File: src/rtl/coffee_pkg.sv
// Shared constants for the CPU data-bus peripherals: register offsets, bus width, base address.
package coffee_pkg;
    localparam int DATA_W = 32;

    localparam logic [1:0] BTN_STATE    = 2'd0;
    localparam logic [1:0] BTN_PRESS    = 2'd1;
    localparam logic [1:0] BTN_RELEASE  = 2'd2;
    localparam logic [1:0] BTN_IRQ_MASK = 2'd3;

    // MMU decode window for the button port
    localparam logic [DATA_W-1:0] BTN_BASE_ADDR = 32'h0000_0020;
endpackage

File: src/rtl/button_debounce.sv
// Purpose: 2-flop synchroniser + stability counter for one active-low button.
// Latency: level change accepted DEBOUNCE_CYCLES+2 edges after a stable raw change.
// Backpressure: none; rise/fall are single-cycle pulses on the toggle edge.
module button_debounce #(
    parameter int DEBOUNCE_CYCLES = 500000
) (
    input  logic clk,
    input  logic rst,
    input  logic button_n,
    output logic state,
    output logic rise,
    output logic fall
);
    localparam int CW = $clog2(DEBOUNCE_CYCLES);
    localparam logic [CW-1:0] LAST = CW'(DEBOUNCE_CYCLES - 1);

    logic [1:0]    sync;
    logic [CW-1:0] cnt;
    logic          pressed_sync;
    logic          differ;
    logic          toggle;

    assign pressed_sync = ~sync[1];
    assign differ       = pressed_sync != state;
    assign toggle       = differ && (cnt == LAST);
    assign rise         = toggle && !state;
    assign fall         = toggle && state;

    always_ff @(posedge clk or posedge rst) begin
        if (rst) begin
            sync  <= 2'b11;
            cnt   <= '0;
            state <= 1'b0;
        end else begin
            sync <= {sync[0], button_n};
            if (toggle) begin
                state <= ~state;
                cnt   <= '0;
            end else if (differ) begin
                cnt <= cnt + CW'(1);
            end else begin
                cnt <= '0;
            end
        end
    end
endmodule

File: src/rtl/button_port.sv
// Purpose: debounced push-button peripheral with sticky W1C press/release registers; BUTTON_PORT_IRQ_EN adds mask + irq.
// Latency: reads return on the edge after sel; irq follows PRESS/IRQ_MASK by one edge.
// Backpressure: none; an access may be issued every cycle with no wait states.
module button_port
    import coffee_pkg::*;
#(
    parameter int N_BUTTONS       = 3,
    parameter int DEBOUNCE_CYCLES = 500000
) (
    input  logic                 clk,
    input  logic                 rst,
    input  logic                 sel,
    input  logic [1:0]           addr,
    input  logic                 wr_en,
    input  logic [DATA_W-1:0]    wr_data,
    output logic [DATA_W-1:0]    rd_data,
    input  logic [N_BUTTONS-1:0] buttons_n,
    output logic                 irq
);
    logic [N_BUTTONS-1:0] state;
    logic [N_BUTTONS-1:0] rise;
    logic [N_BUTTONS-1:0] fall;
    logic [N_BUTTONS-1:0] press_bits;
    logic [N_BUTTONS-1:0] release_bits;
    logic [N_BUTTONS-1:0] mask_bits;
    logic [N_BUTTONS-1:0] press_clr;
    logic [N_BUTTONS-1:0] release_clr;
    logic [DATA_W-1:0]    rd_next;
    logic                 wr_hit;
    logic                 unused_wr;

    for (genvar i = 0; i < N_BUTTONS; i++) begin : g_btn
        button_debounce #(
            .DEBOUNCE_CYCLES(DEBOUNCE_CYCLES)
        ) u_debounce (
            .clk      (clk),
            .rst      (rst),
            .button_n (buttons_n[i]),
            .state    (state[i]),
            .rise     (rise[i]),
            .fall     (fall[i])
        );
    end

    assign wr_hit      = sel && wr_en;
    assign press_clr   = (wr_hit && addr == BTN_PRESS)   ? wr_data[N_BUTTONS-1:0] : '0;
    assign release_clr = (wr_hit && addr == BTN_RELEASE) ? wr_data[N_BUTTONS-1:0] : '0;
    assign unused_wr   = ^wr_data[DATA_W-1:N_BUTTONS];

    // Set is ORed in after the clear so a same-edge event wins
    always_ff @(posedge clk or posedge rst) begin
        if (rst) begin
            press_bits   <= '0;
            release_bits <= '0;
        end else begin
            press_bits   <= (press_bits & ~press_clr) | rise;
            release_bits <= (release_bits & ~release_clr) | fall;
        end
    end

`ifdef BUTTON_PORT_IRQ_EN
    always_ff @(posedge clk or posedge rst) begin
        if (rst) begin
            mask_bits <= '0;
            irq       <= 1'b0;
        end else begin
            if (wr_hit && addr == BTN_IRQ_MASK) begin
                mask_bits <= wr_data[N_BUTTONS-1:0];
            end
            irq <= |(press_bits & mask_bits);
        end
    end
`else
    assign mask_bits = '0;
    assign irq       = 1'b0;
`endif

    always_comb begin
        rd_next = '0;
        case (addr)
            BTN_STATE:    rd_next[N_BUTTONS-1:0] = state;
            BTN_PRESS:    rd_next[N_BUTTONS-1:0] = press_bits;
            BTN_RELEASE:  rd_next[N_BUTTONS-1:0] = release_bits;
            BTN_IRQ_MASK: rd_next[N_BUTTONS-1:0] = mask_bits;
            default:      rd_next = '0;
        endcase
    end

    always_ff @(posedge clk or posedge rst) begin
        if (rst) begin
            rd_data <= '0;
        end else if (sel && !wr_en) begin
            rd_data <= rd_next;
        end
    end
endmodule
File: config.mk
export PLATFORM = ihp-sg13g2
export DESIGN_NAME = button_port
export DESIGN_NICKNAME = d
export VERILOG_FILES = /design/src/rtl/coffee_pkg.sv /design/src/rtl/button_debounce.sv /design/src/rtl/button_port.sv
export SDC_FILE = /design/constraint.sdc
export NUM_CORES = 1
export LEC_CHECK = 0
export ABC_AREA = 1
export BUFFER_PORTS_ARGS = -buffer_cell sg13g2_buf_2
export CAP_MARGIN = 20
export CORE_MARGIN = 25
export CORE_UTILIZATION = 50
export CTS_CLUSTER_DIAMETER = 50
export DETAILED_ROUTE_END_ITERATION = 10
export PLACE_DENSITY_LB_ADDON = 0.05
export SLEW_MARGIN = 0
export SYNTH_ARGS = -nofsm -noshare
export SYNTH_HDL_FRONTEND = slang
export SYNTH_SLANG_ARGS = --single-unit
File: constraint.sdc
create_clock -name clk -period 3.8 [get_ports clk]
set_clock_uncertainty 0.05 [all_clocks]
set_input_delay 0.19 -clock clk [delete_from_list [all_inputs] [get_ports clk]]
set_output_delay 0.19 -clock clk [all_outputs]
set_load 0.01 [all_outputs]
==> results by group, run 1 <==
CTS
  – Clock Tree Buf Depth: 2
  – Worst-Skew Late Latency: about 330 ps
  – CTS tree: built
  – CTS clk-pin slew, worst paths: approximately 30 ps
  – H-tree Lvls: 4
  – Sink Count: 75
  – CTS root buf: buf_4
  – Cts bufs inserted: 17
  – Post-CTS sizing: 0

Floorplan
  – Die height: about 160 um
  – IO Pins: 74
  – Starting Density: 0.5190
  – Width of the die: between 150 and 200 um
  – Tap cells: 0
  – DIE AREA: 26660 um^2
  – Std-Cell Rows: 29
  – Core region area: between 10000 and 15000 um^2

STA
  – Slew Viols, Final: 0
  – RSZ-0062 raised after global routing: false
  – Max-fanout violation count: 1
  – Fin crit share: 0.4764
  – Setup-failing EPs final: 0
  – Final count of hold timing violations: 0
  – Fmax: ~0.55 GHz
  – Total negative setup slack: 0 ps
  – Hold_ws: 79.63 ps
  – Worst slew pin tran: 281.6 ps
  – Min cycle time layout: ~1800 ps
  – Slew margin rel.: 0.8877

Drt
  – 1st-iter DRT viols: between 100 and 150
  – Routed vias: 2530
  – DR vias/cell: between 5 and 6
  – DR WL/cell: 21.03 um
  – Drt pass-1 iters: 4
  – DRC Markers: 0
  – Post-route antenna net violation count: 0
  – Wl on Metal2: 4.855 mm
  – Routed Wire Length: roughly 9.7 mm
  – Metal3 WL: approximately 4.7 mm
  – Metal4 wire length: approximately 120 um

Synthesis
  – Top-area cell type share of the netlist area: 0.5725
  – Most frequent cell after synthesis: dfrbpq_1
  – Yosys warns: 1
  – Post-Synthesis Cells: a little over 400
  – Main synth FF type: dfrbpq_1
  – Leading post-synthesis cells by cell area: dfrbpq_1 (57%), nor3_1 (7.6%), nor2_1 (7.4%)
  – Post-synthesis area per instance: approximately 16 um^2
  – Yosys reg bits: between 70 and 80
  – Sequential element share of the synthesized area: 0.5725
  – Leading area contributor after synthesis: dfrbpq_1
  – Mapped Area: ~6400 um^2
  – Synth unique cells: 25
  – Synth top cells by count: dfrbpq_1 (75), inv_1 (73), nor2_1 (65)

Critical path
  – Endpoint class of the critical path: flop
  – Worst r2r dst: g_btn[2].u_debounce.cnt[18]$_DFF_PP0_
  – Crit path kind: reg -> reg
  – R2R Path Start: g_btn[2].u_debounce.cnt[0]$_DFF_PP0_
  – R2r setup slk: 1990 ps
  – CP max FO: 4
  – Crit start category: flop
  – Required time of the critical path: 3960 ps
  – Reg2reg path depth: 11
  – Critical Path AT: 1970 ps

GRT
  – Metal3 Use GR: 0.09299
  – Initial antenna violation count: 0
  – Global Route Metal4 Usage: 0
  – GRT Overall Usage: 0.05273
  – Vias in the first global route: approximately 2.7k
  – First-pass GRT wire length: 15.98 mm
  – GRT Metal2 Usage: 0.1207
  – GR peak layer: Metal2
  – Gr ovfl total: 0
  – Largest net degree at the start of global routing: 17

Layout
  – Layout area overhead: 10.40%
  – Reg area: approximately 3700 um^2
  – Fin cells: between 400 and 500
  – N_diodes: 0
  – Filler cell count: between 600 and 700
  – Layout Nets: 500
  – Ratio of cells with drive above 1 in the final layout: 0.1147
  – Area of the multi-input gates: about 2100 um^2

Placement
  – GP Congestion: between 0.5 and 0.6
  – PortBufs: 14
  – Post-Place Cells: 437
  – Final HPWL DP: 7.473 mm

Pwr
  – Worst vdd ir: between 2 and 3 mV
  – Cell Pwr Density: approximately 240 nW/um^2
  – Lkg Pwr: 362.8 nW

Min path
  – Hold path endpoint: press_bits[0]$_DFF_PP0_
  – Hold Path Depth: 4
  – Hold wc startpoint: wr_data[0]
  – Hold WC Path Type: in -> reg

Status
  – Violated checks: max-fanout violations
  – Outcome: finished, violations left

Job
  – Max_cap viols: 0
-- registers in the layout, summed over array words and instances (netlist names) --
name and flops:
rd_data 3, press_bits 3, g_btn.u_debounce.cnt 57, release_bits 3, g_btn.u_debounce.sync 6, g_btn.u_debounce.state 3
-- logic make-up (layout without fill, tap and decap cells) --
kind of cell / after synthesis / after routing / share of synthesized area
AOI/OAI and AO/OA: 19 / 19 / 0.02686
xor gates and xnor gates: 8 / 8 / 0.01809
buffers and inverters: 106 / 126 / 0.09924
DFF: 75 / 75 / 0.5725
other: 1 / 30 / 0.001131
and+or+nand+nor: 204 / 204 / 0.2822
-- metal layers --
layer	vias up	part of all wire
Metal1	1407	-
Metal3	22	0.49
Metal4	0	0.012
Metal5	-	0
Metal2	1101	0.50
-- critical path: stages (launching register included) --
cell,delay [ps]
dfrbpq_1,210
nand2_2,80
nor3_2,130
nand4_1,210
nor3_2,150
nand3_1,160
nor3_2,160
nand3_1,170
nor3_2,170
nand2_2,90
nand2b_2,40
nor2b_2,90
-- layout by cell type, fill, tap and decap left out, types with 2 or more instances in the layout --
| cell type | count |
|---|---|
| a21oi_1 | 3 |
| and3_1 | 2 |
| buf_1 | 14 |
| buf_2 | 14 |
| buf_8 | 16 |
| dfrbpq_1 | 75 |
| dlygate4sd3_1 | 3 |
| inv_1 | 78 |
| nand2_1 | 26 |
| nand2_2 | 5 |
| nand2b_1 | 2 |
| nand3_1 | 14 |
| nand4_1 | 5 |
| nor2_1 | 65 |
| nor2_2 | 3 |
| nor2b_1 | 3 |
| nor2b_2 | 7 |
| nor3_1 | 54 |
| nor3_2 | 6 |
| nor4_1 | 8 |
| o21ai_1 | 16 |
| tielo | 30 |
| xnor2_1 | 5 |
| xor2_1 | 3 |
-- power breakdown --
| part | total [W] | switching (W) | internal [W] |
|---|---|---|---|
| Sequential | 0.00110 | 0.00000825 | 0.00109 |
| Clock | 0.000524 | 0.000203 | 0.000320 |
| Combinational | 0.0000598 | 0.0000411 | 0.0000187 |
| Total | 0.00169 | 0.000252 | 0.00143 |
-- layout make-up --
class	instances	share of cell area
inverter	73	0.05608
tie	30	0.03073
clock buffer	17	0.05531
clock inverter	5	0.003841
timing repair buffer	31	0.03918
multi-input combinational	231	0.2963
sequential	75	0.5186
-- what timing repair did --
| action | in CTS | in global routing |
|---|---|---|
| hold buffers | 3 | 0 |
| hold endpoints to repair | 3 | 0 |
| setup buffers | 0 | 0 |
-- through the flow --
step | cell area, um^2 | utilization | worst slack, ps | total power (W)
finish | 7085 | 0.5730 | 1990 | 0.001686
global route | 7085 | 0.5730 | 1774 | 0.001748
CTS | 7085 | 0.5730 | 1974 | 0.001700
detailed placement | 6617 | 0.5351 | 1996 | 0.001171
global placement | 6617 | 0.5351 | 2020 | 0.001169
floorplan | 6628 | - | 2048 | 0.001156
-- worst max path at each step --
stage,start,to,slack (ps),cells past startpoint
after floorplan,rst,g_btn[0].u_debounce.cnt[0]$_DFF_PP0_,2050,1
after global placement,g_btn[2].u_debounce.cnt[0]$_DFF_PP0_,g_btn[2].u_debounce.cnt[18]$_DFF_PP0_,2020,11
after detailed placement,g_btn[2].u_debounce.cnt[0]$_DFF_PP0_,g_btn[2].u_debounce.cnt[18]$_DFF_PP0_,2000,11
after CTS,g_btn[2].u_debounce.cnt[0]$_DFF_PP0_,g_btn[2].u_debounce.cnt[18]$_DFF_PP0_,1970,11
after global routing,g_btn[1].u_debounce.cnt[0]$_DFF_PP0_,g_btn[1].u_debounce.cnt[18]$_DFF_PP0_,1770,13
final,g_btn[2].u_debounce.cnt[0]$_DFF_PP0_,g_btn[2].u_debounce.cnt[18]$_DFF_PP0_,1990,11
No activity file was read; power rests on OpenSTA's default activity.
==> run 2: changes to the inputs <==
==> constraint.sdc (replaced) <==
create_clock -name clk -period 1.75 [get_ports clk]
set_clock_uncertainty 0.05 [all_clocks]
set_input_delay 0.0875 -clock clk [delete_from_list [all_inputs] [get_ports clk]]
set_output_delay 0.0875 -clock clk [all_outputs]
set_load 0.01 [all_outputs]
==> results by group, run 2 (synthesized netlist as in run 1, its figures left out) <==
Floorplan
  – Core region area: 12370 um^2 (unchanged)
  – Starting Density: 0.5190 (unchanged)
  – Width of the die: 163.3 um (unchanged)
  – Std-Cell Rows: 29 (unchanged)
  – DIE AREA: 26660 um^2 (unchanged)
  – Die height: 163.3 um (unchanged)
  – IO Pins: 74 (unchanged)
  – Tap cells: 0 (unchanged)

Critical path
  – CP endpoint: g_btn[1].u_debounce.cnt[5]$_DFF_PP0_
  – Worst r2r dst: g_btn[1].u_debounce.cnt[5]$_DFF_PP0_
  – Endpoint class of the critical path: flop
  – CP top delay family: buffers and inverters
  – Reg2reg path depth: 19 (+8)
  – Critical Path AT: 1790 ps (-180 ps)
  – Cell depth of the worst setup path: 19 (+8)
  – CP max stage cell: dfrbpq_2
  – Buf+Inv Stages, Crit Path: 14 (+14)
  – Cell mode on critical path: buf_1
  – Crit start category: flop
  – Required time of the critical path: 1890 ps (-2070 ps)
  – CP peak stage delay: 180 ps (-30 ps)
  – R2r setup slk: 100 ps (-1890 ps)
  – Crit-path cells: nand3_1, nor2b_2, nand2_2, buf_1, buf_1, buf_1, buf_1, buf_1, buf_1, buf_1, buf_1, buf_1, buf_1, buf_1, buf_1, buf_1, inv_1, nor2_1, nor3_1
  – R2R Path Start: g_btn[1].u_debounce.cnt[0]$_DFF_PP0_
  – CP max FO: 2 (-2)
  – Crit path kind: reg -> reg
  – Critical Path Source: g_btn[1].u_debounce.cnt[0]$_DFF_PP0_

STA
  – Setup-failing EPs final: 0 (unchanged)
  – Final count of hold timing violations: 0 (unchanged)
  – Fin crit share: 0.9420 (+0.4656)
  – Fmax: 0.6066 GHz (+9.8%)
  – Min cycle time layout: 1648 ps (-161.9 ps)
  – Post-route setup slack: 101.5 ps (-1888 ps)
  – Slew Viols, Final: 0 (unchanged)
  – Worst slew pin tran: 235.3 ps (-46.31 ps)
  – Slew margin rel.: 0.9062 (+0.01847)
  – Max-fanout violation count: 1 (unchanged)

Layout
  – Area of the multi-input gates: 2114 um^2 (+0.69%)
  – Number of flip-flops under the largest register name: 57 (unchanged)
  – Largest regs: g_btn.u_debounce.cnt x57, g_btn.u_debounce.sync x6
  – Commonest non-fill, non-tap cell in the layout: inv_1
  – N_diodes: 0 (unchanged)
  – Filler cell count: 638 (-3.3%)
  – Ratio of cells with drive above 1 in the final layout: 0.1255 (+0.01077)
  – Layout area overhead: 16.82%
  – Final core utilization: 0.6063 (+0.03331)
  – Commonest cells after routing, fill and taps aside: inv_1 (78), dfrbpq_1 (69), nor2_1 (65)
  – Largest reg by FF count: g_btn.u_debounce.cnt
  – Layout Nets: 548 (+9.6%)
  – Reg area: 3685 um^2 (+0.30%)

GRT
  – First-pass GRT wire length: 15.75 mm (-1.5%)
  – Gr ovfl total: 0 (unchanged)
  – GRT Overall Usage: 0.05254 (-0.0001875)
  – Initial antenna violation count: 0 (unchanged)
  – Vias in the first global route: 2757 (+3.1%)
  – Largest net degree at the start of global routing: 17 (unchanged)

Job
  – Max_cap viols: 0 (unchanged)

Drt
  – DRC Markers: 0 (unchanged)
  – Routed Wire Length: 10.03 mm (+3.2%)
  – DR vias/cell: 5.253 (-4.1%)
  – Drt pass-1 iters: 4 (unchanged)
  – DR WL/cell: 19.66 um (-6.5%)
  – Post-route antenna net violation count: 0 (unchanged)
  – 1st-iter DRT viols: 125 (-0.79%)
  – Routed vias: 2679 (+5.9%)

CTS
  – Cts bufs inserted: 17 (unchanged)
  – CTS root buf: buf_4
  – Clock Tree Buf Depth: 2 (unchanged)
  – CTS tree: built
  – CTS clk-pin slew, worst paths: 30 ps (about the same)
  – H-tree Lvls: 4 (unchanged)
  – Worst-Skew Late Latency: 330 ps (about the same)
  – Sink Count: 75 (unchanged)

Placement
  – Final HPWL DP: 7.528 mm (+0.74%)
  – GP Congestion: 0.5107 (+1.1%)
  – PortBufs: 14 (unchanged)
  – DP Worst Slack: 82.89 ps (-1913 ps)

Status
  – Outcome: finished, violations left
  – Violated checks: max-fanout violations

Pwr
  – Lkg Pwr: 343.8 nW (-5.2%)
  – Cell Pwr Density: 489.8 nW/um^2 (+110%)
  – Worst vdd ir: 7.283 mV (+150%)

Min path
  – Hold WC Path Type: in -> reg
==> run 2: layout make-up <==
class	instances	area share
sequential	75	0.4915
clock inverter	5	0.003630
timing repair buffer	79	0.08858
multi-input combinational	231	0.2819
clock buffer	17	0.05227
inverter	73	0.05300
tie	30	0.02904
==> run 2: worst min-delay path, stage by stage <==
cell     delay, ps
buf_2           70
nor3_1          40
nor3_1         120
a21oi_1         50
==> run 2: per-layer routing <==
layer | global-route usage | wire length, um
Metal5 | 0 | 0
Metal3 | 0.08955 | 4763
Metal4 | 0 | 166
Metal2 | 0.1243 | 5096
==> run 2: metrics by stage <==
step,power [W],TNS [ps],hold slack [ps],std cells,instance area [um^2]
floorplan,0.002509,0,88.34,442,6628
global placement,0.002539,0,135.9,456,6757
detailed placement,0.002542,0,136.4,456,6757
CTS,0.003698,0,6.164,485,7290
global route,0.003798,-147.6,2.605,510,7497
finish,0.003672,0,24.51,510,7497
==> run 2: how the worst min path moves through the flow <==
stage / depth (start not counted) / startpoint / to
after floorplan: 1 / buttons_n[0] / g_btn[0].u_debounce.sync[0]$_DFF_PP1_
after global placement: 0 / g_btn[1].u_debounce.sync[0]$_DFF_PP1_ / g_btn[1].u_debounce.sync[1]$_DFF_PP1_
after detailed placement: 0 / g_btn[2].u_debounce.sync[0]$_DFF_PP1_ / g_btn[2].u_debounce.sync[1]$_DFF_PP1_
after CTS: 4 / wr_en / release_bits[1]$_DFF_PP0_
after global routing: 4 / addr[1] / rd_data[2]$_DFFE_PP0P_
final: 4 / addr[1] / rd_data[2]$_DFFE_PP0P_
==> run 2: what timing repair did <==
action,CTS,global route
setup buffers,0,25
hold endpoints to repair,11,0
hold buffers,7,0
gates resized for setup,0,10
setup endpoints to repair,0,7
==> run 2: power breakdown <==
group | total [W] | switching, W | internal [W]
Combinational | 0.000138 | 0.0000902 | 0.0000476
Clock | 0.00114 | 0.000441 | 0.000696
Sequential | 0.00240 | 0.0000171 | 0.00238
